===== config.mk =====
export PLATFORM = ihp-sg13g2
export DESIGN_NAME = seg_display_driver
export DESIGN_NICKNAME = d
export VERILOG_FILES = /design/src/rtl/seg_display_driver.sv
export SDC_FILE = /design/constraint.sdc
export NUM_CORES = 1
export LEC_CHECK = 0
export ABC_AREA = 1
export BUFFER_PORTS_ARGS = -buffer_cell sg13g2_buf_2
export CAP_MARGIN = 20
export CORE_UTILIZATION = 49
export DETAILED_ROUTE_END_ITERATION = 16
export PLACE_DENSITY = 0.7
export SKIP_CTS_REPAIR_TIMING = 1
export SYNTH_ARGS = -nofsm -noshare
export SYNTH_HDL_FRONTEND = slang
export SYNTH_SLANG_ARGS = --single-unit

===== constraint.sdc =====
create_clock -name clk -period 3.95 [get_ports clk]
set_input_delay 0.395 -clock clk [delete_from_list [all_inputs] [get_ports clk]]
set_output_delay 0.395 -clock clk [all_outputs]
set_load 0.005 [all_outputs]

===== src/rtl/seg_display_driver.sv =====
// seg_display_driver
// Converts the 8-bit count qd into three BCD digits with a sequential
// double-dabble engine. Drives a 4-digit common-anode multiplexed
// seven-segment display with optional leading-zero blanking.
//
// Ports:
//   clk      in   rising-edge clock
//   clear    in   asynchronous active-high reset
//   qd       in   [7:0] unsigned value to display
//   an       out  [3:0] digit anodes, active-low (slot 3 = all dark)
//   seg      out  [6:0] segments {g,f,e,d,c,b,a}, active-low
//   dp       out  decimal point, active-low, held off
//   bcd_out  out  [11:0] {hundreds, tens, ones} currently displayed
//   busy     out  high while a conversion is in flight
module seg_display_driver #(
  parameter int unsigned REFRESH_DIV   = 50000,
  parameter bit          BLANK_LEADING = 1'b1
) (
  input  logic        clk,
  input  logic        clear,
  input  logic [7:0]  qd,
  output logic [3:0]  an,
  output logic [6:0]  seg,
  output logic        dp,
  output logic [11:0] bcd_out,
  output logic        busy
);

  localparam int unsigned BIN_W = 8;
  localparam int unsigned BCD_W = 12;
  localparam int unsigned SR_W  = BCD_W + BIN_W;
  localparam int unsigned CNT_W = $clog2(REFRESH_DIV);
  localparam logic [CNT_W-1:0] CNT_TERM = CNT_W'(REFRESH_DIV - 1);
  localparam logic [6:0] SEG_BLANK = 7'b1111111;

  typedef enum logic [1:0] {
    S_IDLE  = 2'd0,
    S_SHIFT = 2'd1,
    S_LOAD  = 2'd2
  } state_t;

  // Active-low glyphs; non-decimal nibbles render as blank.
  function automatic logic [6:0] seg_decode(input logic [3:0] d);
    logic [6:0] s;
    case (d)
      4'd0:    s = 7'b1000000;
      4'd1:    s = 7'b1111001;
      4'd2:    s = 7'b0100100;
      4'd3:    s = 7'b0110000;
      4'd4:    s = 7'b0011001;
      4'd5:    s = 7'b0010010;
      4'd6:    s = 7'b0000010;
      4'd7:    s = 7'b1111000;
      4'd8:    s = 7'b0000000;
      4'd9:    s = 7'b0010000;
      default: s = SEG_BLANK;
    endcase
    return s;
  endfunction

  state_t              r_state;
  logic [SR_W-1:0]     r_sr;
  logic [2:0]          r_iter;
  logic [BIN_W-1:0]    r_cap;
  logic [BIN_W-1:0]    r_shown;
  logic [BCD_W-1:0]    r_bcd;
  logic                r_busy;
  logic [CNT_W-1:0]    r_refresh;
  logic [1:0]          r_slot;
  logic [3:0]          r_an;
  logic [6:0]          r_seg;

  logic [SR_W-1:0]     w_adj;
  logic                w_blank_hund;
  logic                w_blank_tens;
  logic [3:0]          w_an_nxt;
  logic [6:0]          w_seg_nxt;

  // Add-3 correction on every BCD nibble >= 5 before the shift.
  always_comb begin
    w_adj = r_sr;
    for (int i = 0; i < 3; i++) begin
      if (r_sr[BIN_W + 4*i +: 4] >= 4'd5)
        w_adj[BIN_W + 4*i +: 4] = r_sr[BIN_W + 4*i +: 4] + 4'd3;
    end
  end

  // Conversion FSM: IDLE compares, SHIFT runs 8 iterations, LOAD publishes.
  always_ff @(posedge clk or posedge clear) begin
    if (clear) begin
      r_state <= S_IDLE;
      r_sr    <= '0;
      r_iter  <= '0;
      r_cap   <= '0;
      r_shown <= '0;
      r_bcd   <= '0;
      r_busy  <= 1'b0;
    end else begin
      case (r_state)
        S_IDLE: begin
          if (qd != r_shown) begin
            r_sr    <= {BCD_W'(0), qd};
            r_cap   <= qd;
            r_iter  <= '0;
            r_state <= S_SHIFT;
            r_busy  <= 1'b1;
          end
        end
        S_SHIFT: begin
          r_sr   <= {w_adj[SR_W-2:0], 1'b0};
          r_iter <= r_iter + 3'd1;
          if (r_iter == 3'd7) r_state <= S_LOAD;
        end
        S_LOAD: begin
          r_bcd   <= r_sr[SR_W-1:BIN_W];
          r_shown <= r_cap;
          r_state <= S_IDLE;
          r_busy  <= 1'b0;
        end
        default: begin
          r_state <= S_IDLE;
          r_busy  <= 1'b0;
        end
      endcase
    end
  end

  // Hundreds blank at zero; tens blank only when hundreds is also zero.
  assign w_blank_hund = BLANK_LEADING && (r_bcd[11:8] == 4'd0);
  assign w_blank_tens = w_blank_hund && (r_bcd[7:4] == 4'd0);

  // Next anode/segment pattern from the current slot and published digits.
  always_comb begin
    w_an_nxt  = 4'b1111;
    w_seg_nxt = SEG_BLANK;
    case (r_slot)
      2'd0: begin
        w_an_nxt  = 4'b1110;
        w_seg_nxt = seg_decode(r_bcd[3:0]);
      end
      2'd1: begin
        w_an_nxt  = 4'b1101;
        w_seg_nxt = w_blank_tens ? SEG_BLANK : seg_decode(r_bcd[7:4]);
      end
      2'd2: begin
        w_an_nxt  = 4'b1011;
        w_seg_nxt = w_blank_hund ? SEG_BLANK : seg_decode(r_bcd[11:8]);
      end
      default: begin
        w_an_nxt  = 4'b1111;
        w_seg_nxt = SEG_BLANK;
      end
    endcase
  end

  // Refresh timer, slot rotation and registered display outputs.
  always_ff @(posedge clk or posedge clear) begin
    if (clear) begin
      r_refresh <= '0;
      r_slot    <= '0;
      r_an      <= 4'b1111;
      r_seg     <= SEG_BLANK;
    end else begin
      if (r_refresh == CNT_TERM) begin
        r_refresh <= '0;
        r_slot    <= r_slot + 2'd1;
      end else begin
        r_refresh <= r_refresh + CNT_W'(1);
      end
      r_an  <= w_an_nxt;
      r_seg <= w_seg_nxt;
    end
  end

  assign an      = r_an;
  assign seg     = r_seg;
  assign dp      = 1'b1;
  assign bcd_out = r_bcd;
  assign busy    = r_busy;

endmodule


==> results of run 1 <==
tightest hold or removal path, stage by stage:
cell and delay (ns):
buf_2 0.07, nand2_1 0.06, o21ai_1 0.04
power by group:
group / switching, mW / internal (mW)
Clock: 0.219 / 0.316
Combinational: 0.390 / 0.272
Sequential: 0.105 / 1.49
cells in the final DEF (no fill, tap or decap), types with 2 or more instances in the layout:
cell and n:
nand2_2 2, tiehi 2, a21oi_1 32, nand2_1 60, nand4_1 4, nor2_1 42, buf_1 26, buf_8 16
nand3_1 12, buf_2 32, a22oi_1 6, nand2b_1 2, mux2_1 9, a221oi_1 2, nor4_1 6, nor3_2 3
dfrbpq_1 82, o21ai_1 51, xnor2_1 15, xor2_1 2, nor3_1 9, nor2b_1 7, inv_1 84, a21o_1 2
nand3b_1 4
logic make-up after synthesis:
kind of cell           synth area share [%]
AND/OR/NAND/NOR                        18.1
multiplexers                           2.31
XOR/XNOR                               3.50
AO/OA/AOI/OAI                          12.4
flip-flops                             56.9
other                                 0.103
buffers and inverters                  6.64
metal layers:
metal	wire, µm	up-vias	part of all wire [%]	GRT usage [%]
Metal5	0	-	0	0
Metal2	5920	1397	54	17.4
Metal4	352	0	3.2	0
Metal3	4690	69	43	10.2
Metal1	-	1627	-	-
worst max path at each step:
stage,end,slack (ns),cells after the start
after global routing,r_refresh[15],2.03,9
after floorplan,an[0],1.93,1
final,r_refresh[15],2.26,9
after CTS,r_refresh[15],2.26,9
after global placement,r_sr[3],2.28,11
after detailed placement,r_sr[6],2.24,10
cell type report:
type                            count  area (µm²)  area share [%]
Multi-Input combinational cell    273        2560            32.3
Clock inverter                     14        76.2           0.961
Inverter                           71         388            4.90
Timing Repair Buffer               58         479            6.04
Tie cell                            2        14.5           0.183
Sequential cell                    82        4020            50.7
Clock buffer                       17         392            4.94
sequential cells by signal, indices dropped and copies added, names as in the netlist:
register / cells
r_sr: 20
seg: 7
r_cap: 8
r_refresh: 16
r_state: 2
r_shown: 8
an: 3
r_iter: 3
r_slot: 2
busy: 1
bcd_out: 12
through the flow:
step / utilization, % / area, µm² / cells / total power, mW / hold WS (ns)
final: 56.6 / 7930 / 517 / 2.79 / 0.273
after global routing: 56.6 / 7930 / 517 / 2.96 / 0.255
after CTS: 56.6 / 7930 / 517 / 2.81 / 0.261
after detailed placement: 53.3 / 7460 / 486 / 2.27 / 0.273
after global placement: 53.3 / 7460 / 486 / 2.25 / 0.269
after floorplan: - / 7060 / 439 / 2.05 / 0.258
==> results.cfg, run 1 <==
[cts]
clk_pin_slew_worst_paths_ns = 0.04
cts_tree = done
numClockSinks = 82
cts-root-buf = buf_4
clk_latency_ns = 0.33
h-tree-depth = 4
clockBufferDepth = 2
numCtsBuffers = 17

[global_route]
grt_pass1_vias = 3168
grt_overflow = 0
grt_pass1_wl_mm = 18.7
antenna_found_initial = 0
grt_use_total_pct = 6.67
grt_max_degree = 17

[worst_setup_path]
worstPathCellList = nand2_2 -> nor3_2 -> nand4_1 -> nor3_2 -> nand4_1 -> nor3_2 -> nand2_2 -> nand2b_2 -> nor2b_2
start_kind = register
ff2ff_setup_slack_ns = 2.26
r2r-end = r_refresh[15]
path_buf_inv = 0
crit_slowest_cell = nand4_1
r2r_cells = 9
worstPathRequired_ns = 4.17
crit_path_end_kind = register
criticalPathCategory = register to register
cp_top_family = simple AND/OR/NAND/NOR gates
crit_fanout = 5
cp-startpoint = r_refresh[0]
cp.arrival_ns = 1.90
critPathMaxStageDelay_ns = 0.29
cpMostUsedCell = nor3_2
r2r-start = r_refresh[0]

[synthesis]
yosysWarnings = 1
post-synth-top-count-cell = dfrbpq_1
netlist_area_um2 = 7050
synth_top_area_share_pct = 56.9
synth_cell_types = 27
synth_ff_type = dfrbpq_1
avgSynthCellArea_um2 = 16.1
netlist_instances = 438
yosys.area.top_type = dfrbpq_1
synthTopCellsByCount = dfrbpq_1, inv_1, nand2_1
yosys-top-cells-area = dfrbpq_1, o21ai_1, nand2_1, inv_1, nor2_1
synth_seq_area_share_pct = 56.9
ys_seq_elements = 82

[sta]
rsz0062_at_grt = no
skew_ns = 0.00444
finalCritPeriodShare_pct = 42.7
clock.fmax_ghz = 0.593
min_period_ns = 1.69
drv_slew = 0
finalHoldViolCount = 0
worst_slack_ns = 2.26
setup-tns-final_ns = 0
finalSetupViolCount = 0
max-slew-margin-rel_pct = 89.0
fanout_violations = 1
worst_pin_slew_ns = 0.277

[finish]
fillers = 751
drive_above_1_share_pct = 11.0
diodes = 0
nets = 515
area_delta_synth_final_pct = 12.4

[drt]
num_vias = 3093
route.detailed.drc = 0
firstDrtPassIters = 4
drtIter0Drc = 249
vias_per_cell = 5.98
ant_nets = 0
wl_per_cell_um = 21.2
routed_wl_mm = 11.0

[die]
start_util_pct = 50.4
die-area_um2 = 24000
ios = 35
rows = 31
die_h_um = 155
core_area_um2 = 14000
chipWidth_um = 155
tap_cells = 0

[outcome]
violations = fanout limit
status = complete, but fails checks

[pwr]
power_leakage_nw = 423
irDropWorstVdd_mv = 4.99
p_per_area_nw_per_um2 = 352

[job]
maxCapViolations = 0

[hold_path]
whs_path_depth = 3
min_to = r_sr[0]
min_from = qd[0]
min_path_type = input port to register

[placement]
place_ws_ns = 2.24
gp_congestion = 0.461
dp_hpwl_mm = 8.35
port-buffer-count = 32
(Power assumes the default switching activity.)
==> run 2: changes to the inputs <==
--- a/config.mk
+++ b/config.mk
@@ -10,7 +10,7 @@
 export CAP_MARGIN = 20
 export CORE_UTILIZATION = 49
 export DETAILED_ROUTE_END_ITERATION = 16
-export PLACE_DENSITY = 0.7
+export PLACE_DENSITY = 0.73
 export SKIP_CTS_REPAIR_TIMING = 1
 export SYNTH_ARGS = -nofsm -noshare
 export SYNTH_HDL_FRONTEND = slang
==> constraint.sdc (replaced) <==
create_clock -name clk -period 1.4 [get_ports clk]
set_input_delay 0.14 -clock clk [delete_from_list [all_inputs] [get_ports clk]]
set_output_delay 0.14 -clock clk [all_outputs]
set_load 0.005 [all_outputs]
==> run 2 against run 1 <==
Net effect:
- cell count is 4.1% higher
- the flow still finishes with violations (fanout limit)
- worst setup slack worse by 2.2 ns
- largest power group unchanged
- critical endpoint unchanged
- largest cell class unchanged
- wire length increased by 1.3%
==> results.cfg, run 2 (same netlist as run 1, synthesis figures left out) <==
[outcome]
status = complete, but fails checks
violations = fanout limit

[drt]
ant_nets = 0
dr_wl_metal3_mm = 4.66
wl_per_cell_um = 20.6
top_layer = Metal4
num_vias = 3135
metal2_length_mm = 6.20
firstDrtPassIters = 4
route.metal4.wl_um = 247
route.detailed.drc = 0
vias_per_cell = 5.83
routed_wl_mm = 11.1
drtIter0Drc = 236

[die]
rows = 31
die_h_um = 155
start_util_pct = 50.4
chipWidth_um = 155
ios = 35
tap_cells = 0
die-area_um2 = 24000
core_area_um2 = 14000

[placement]
place_ws_ns = 0.0990
port-buffer-count = 32
dp_hpwl_mm = 8.45
gp_congestion = 0.468

[pwr]
p_switching_mw = 2.04
p_int_mw = 5.90
p_per_area_nw_per_um2 = 972
pwr-share-seq_pct = 56.5
power_leakage_nw = 415
totalPowerFinal_mw = 7.95
p_comb_share_pct = 24.7
pwr-share-clk_pct = 18.8
irDropWorstVdd_mv = 18.7
switching_share_pct = 25.7

[cts]
numCtsBuffers = 17
numClockSinks = 82
cts_tree = done
clockBufferDepth = 2
cts-root-buf = buf_4
clk_latency_ns = 0.33
h-tree-depth = 4
clk_pin_slew_worst_paths_ns = 0.03

[global_route]
grt_use_total_pct = 6.49
grt_overflow = 0
grt_pass1_wl_mm = 18.0
antenna_found_initial = 0
grt_pass1_vias = 3062
grt_max_degree = 17

[worst_setup_path]
cp_top_family = simple AND/OR/NAND/NOR gates
worstPathRequired_ns = 1.62
crit_fanout = 4
worstSetupEndpoint = r_refresh[15]
cp.arrival_ns = 1.60
critPathMaxStageDelay_ns = 0.19
r2r-start = r_refresh[0]
ff2ff_setup_slack_ns = 0.02
crit_slowest_cell = dfrbpq_2
crit_path_end_kind = register
worstPathCellList = nand2_2 -> nor3_2 -> nand4_1 -> nor3_2 -> nand4_1 -> nor3_2 -> nand2_2 -> nand2b_2 -> nor2b_2
cp_num_cells = 9
r2r_cells = 9
path_buf_inv = 0
cpMostUsedCell = nor3_2
criticalPathCategory = register to register
start_kind = register
cp-startpoint = r_refresh[0]
r2r-end = r_refresh[15]

[finish]
area_delta_synth_final_pct = 15.8
fin_util_pct = 58.3
mostFrequentLayoutCells = inv_1, dfrbpq_1, nand2_1
largest_register_ffs = 20
layout_commonest_cell = inv_1
drive_above_1_share_pct = 12.3
fillers = 728
nets = 536
regMostFlops = r_sr
diodes = 0

[hold_path]
min_path_type = input port to register
min_from = qd[5]

[job]
maxCapViolations = 0

[sta]
finalCritPeriodShare_pct = 98.5
max-slew-margin-rel_pct = 89.3
worst_slack_ns = 0.0206
fanout_violations = 1
drv_slew = 0
rsz0062_at_grt = yes
skew_ns = 0.00381
finalHoldViolCount = 0
finalSetupViolCount = 0
clock.fmax_ghz = 0.725
worst_pin_slew_ns = 0.269
min_period_ns = 1.38
## run 2: cell types whose count changed in the layout (fill, tap and decap cells not counted), sizes merged
cell         delta
buf            +19
dlygate4sd3     +2
## run 2: per-stage QoR
stage	instance area, µm²	hold WS, ns	setup TNS, ns	std cells
global placement	7610	0.269	0	498
finish	8170	0.0206	0	538
CTS	8070	0.00723	0	529
floorplan	7060	0.253	-0.0140	439
global route	8170	0.00158	-0.201	538
detailed placement	7610	0.274	0	498
## run 2: layout make-up
cell class	instances	area, µm²	area share (%)
repair buffers	79	706	8.64
flip-flops and latches	82	4020	49.2
clock inverters	14	76.2	0.933
multi-input cells	273	2570	31.5
clock buffers	17	392	4.80
tie cells	2	14.5	0.178
inverters	71	390	4.77
## run 2: routing by layer
metal | track usage [%] | vias to the layer above
Metal5 | 0 | -
Metal4 | 0.0572 | 0
Metal3 | 9.69 | 64
Metal2 | 17.1 | 1395
Metal1 | - | 1676
## run 2: how the worst min path moves through the flow
stage	end	slack, ns	cells after the start
final	r_cap[5]	0.02	3
after detailed placement	r_refresh[1]	0.27	1
after global routing	r_cap[5]	0.002	3
after floorplan	r_cap[0]	0.25	2
after global placement	r_refresh[0]	0.27	1
after CTS	r_sr[0]	0.007	3
## run 2: worst min-delay path: cells and delay by family
family / cells / cell delay, ns
AO/OA/AOI/OAI: 1 / 0.06
buffers and inverters: 2 / 0.12
## run 2: power groups by stage
| stage | sequential, mW | clock, mW | combinational, mW |
|---|---|---|---|
| 6_report | 4.49 | 1.49 | 1.96 |
| 5_1_grt | 4.55 | 1.63 | 2.20 |
| 4_1_cts | 4.49 | 1.52 | 1.95 |
| 3_5_place_dp | 4.53 | 0 | 1.93 |
| 3_3_place_gp | 4.50 | 0 | 1.86 |
| 2_1_floorplan | 4.44 | 0 | 1.32 |
==> run 3: changes to the inputs <==
--- a/config.mk
+++ b/config.mk
@@ -7,9 +7,9 @@
 export LEC_CHECK = 0
 export ABC_AREA = 1
 export BUFFER_PORTS_ARGS = -buffer_cell sg13g2_buf_2
-export CAP_MARGIN = 20
 export CORE_UTILIZATION = 49
 export DETAILED_ROUTE_END_ITERATION = 16
+export HOLD_SLACK_MARGIN = 0.06
 export PLACE_DENSITY = 0.73
 export SKIP_CTS_REPAIR_TIMING = 1
 export SYNTH_ARGS = -nofsm -noshare
==> run 3 against run 2 <==
Net effect:
- the run still ends with fanout limit unresolved
- clock skew increased by 0.00091 ns
- via count increased by 1.5%
- non-clock buffer count increased by 6
- clock-buffer cell count unchanged
- cell count increased by 1.1%
- wire length increased by 1.2%
- combinational power about the same
- register-to-register slack about the same
- first-iteration DRC count decreased by 16%
- design area increased by 1.2%
- sequential cell count unchanged
- sequential power about the same
- largest cell class unchanged
==> results.cfg, run 3 (same netlist as run 1, synthesis figures left out) <==
[worst_setup_path]
crit_fanout = 4
crit_slowest_cell = dfrbpq_2
start_kind = register
crit_path_end_kind = register
r2r-start = r_refresh[0]
cp_num_cells = 9
worstPathCellList = nand2_2 -> nor3_2 -> nand4_1 -> nor3_2 -> nand4_1 -> nor3_2 -> nand2_2 -> nand2b_2 -> nor2b_2
cp-startpoint = r_refresh[0]
path_buf_inv = 0
criticalPathCategory = register to register
critPathMaxStageDelay_ns = 0.19
cp_top_family = simple AND/OR/NAND/NOR gates
ff2ff_setup_slack_ns = 0.02
worstPathRequired_ns = 1.61
r2r-end = r_refresh[15]
cpMostUsedCell = nor3_2
cp.arrival_ns = 1.59
r2r_cells = 9
worstSetupEndpoint = r_refresh[15]

[global_route]
grt_use_total_pct = 6.49
grt_pass1_wl_mm = 18.0
grt_max_degree = 17
grt_overflow = 0
grt_pass1_vias = 3062
antenna_found_initial = 0

[drt]
metal2_length_mm = 6.18
num_vias = 3183
drtIter0Drc = 199
wl_per_cell_um = 20.7
routed_wl_mm = 11.2
route.metal4.wl_um = 354
route.detailed.drc = 0
dr_wl_metal3_mm = 4.70
vias_per_cell = 5.85
ant_nets = 0
firstDrtPassIters = 4

[cts]
clockBufferDepth = 2
numCtsBuffers = 17
cts-root-buf = buf_4
clk_latency_ns = 0.33
numClockSinks = 82
h-tree-depth = 4
cts_tree = done
clk_pin_slew_worst_paths_ns = 0.03

[finish]
final_cell_count_no_fill = 544
fin_util_pct = 59.0
area_delta_synth_final_pct = 17.2
largest_register_ffs = 20
mostFrequentLayoutCells = inv_1, dfrbpq_1, nand2_1
regMostFlops = r_sr
diodes = 0
nets = 542
drive_above_1_share_pct = 12.1
layout_commonest_cell = inv_1

[sta]
finalCritPeriodShare_pct = 98.4
worst_slack_ns = 0.0224
clock.fmax_ghz = 0.726
fanout_violations = 1
finalSetupViolCount = 0
rsz0062_at_grt = yes
drv_slew = 0
skew_ns = 0.00472
finalHoldViolCount = 0
max-slew-margin-rel_pct = 89.2
worst_pin_slew_ns = 0.270
min_period_ns = 1.38

[outcome]
violations = fanout limit
status = complete, but fails checks

[pwr]
power_leakage_nw = 411
totalPowerFinal_mw = 7.96
p_per_area_nw_per_um2 = 962
irDropWorstVdd_mv = 18.7

[placement]
place_ws_ns = 0.0990
dp_hpwl_mm = 8.45
port-buffer-count = 32
dp_cells = 498
gp_congestion = 0.468

[hold_path]
whs_path_depth = 3
min_path_type = input port to register

[die]
tap_cells = 0
core_area_um2 = 14000
die_h_um = 155
chipWidth_um = 155
start_util_pct = 50.4
die-area_um2 = 24000
rows = 31
ios = 35

[job]
maxCapViolations = 0
## run 3: cell count changes in the layout (fill, tap and decap cells not counted)
cell	change
dlygate4sd3_1	+6
## run 3: how the worst min path moves through the flow
stage	startpoint	endpoint	slack (ns)
finish	qd[7]	r_sr[7]	0.08
global route	clear	r_shown[2]	0.08
CTS	qd[0]	r_sr[0]	0.007
detailed placement	r_refresh[1]	r_refresh[1]	0.27
global placement	r_refresh[0]	r_refresh[0]	0.27
floorplan	qd[0]	r_cap[0]	0.25
## run 3: stage by stage
step	instance area (µm²)	setup TNS [ns]	hold slack (ns)
after floorplan	7060	-0.0140	0.253
after CTS	8070	0	0.00723
final	8270	0	0.0843
after global routing	8270	-0.201	0.0761
after global placement	7610	0	0.269
after detailed placement	7610	0	0.274
## run 3: where the power goes
| part | internal [mW] | switching (mW) |
|---|---|---|
| clock network | 0.890 | 0.602 |
| registers | 4.19 | 0.297 |
| logic | 0.828 | 1.15 |
| total | 5.91 | 2.05 |
## run 3: area by class of cell
class                      count  area (µm²)
fill                         719        5740
sequential                    82        4020
multi-input combinational    273        2570
timing repair buffer          85         804
clock buffer                  17         392
inverter                      71         390
clock inverter                14        76.2
tie                            2        14.5
## run 3: per-layer routing
layer	vias to the layer above	global-route usage, %	part of all wire, %
Metal1	1688	-	-
Metal2	1420	17.1	55
Metal3	75	9.69	42
Metal4	0	0.0572	3.2
Metal5	-	0	0
## run 3: worst reg2reg max path, stage by stage (launching register included)
cell,delay [ns]
dfrbpq_2,0.19
nand2_2,0.07
nor3_2,0.11
nand4_1,0.15
nor3_2,0.14
nand4_1,0.19
nor3_2,0.19
nand2_2,0.09
nand2b_2,0.04
nor2b_2,0.09
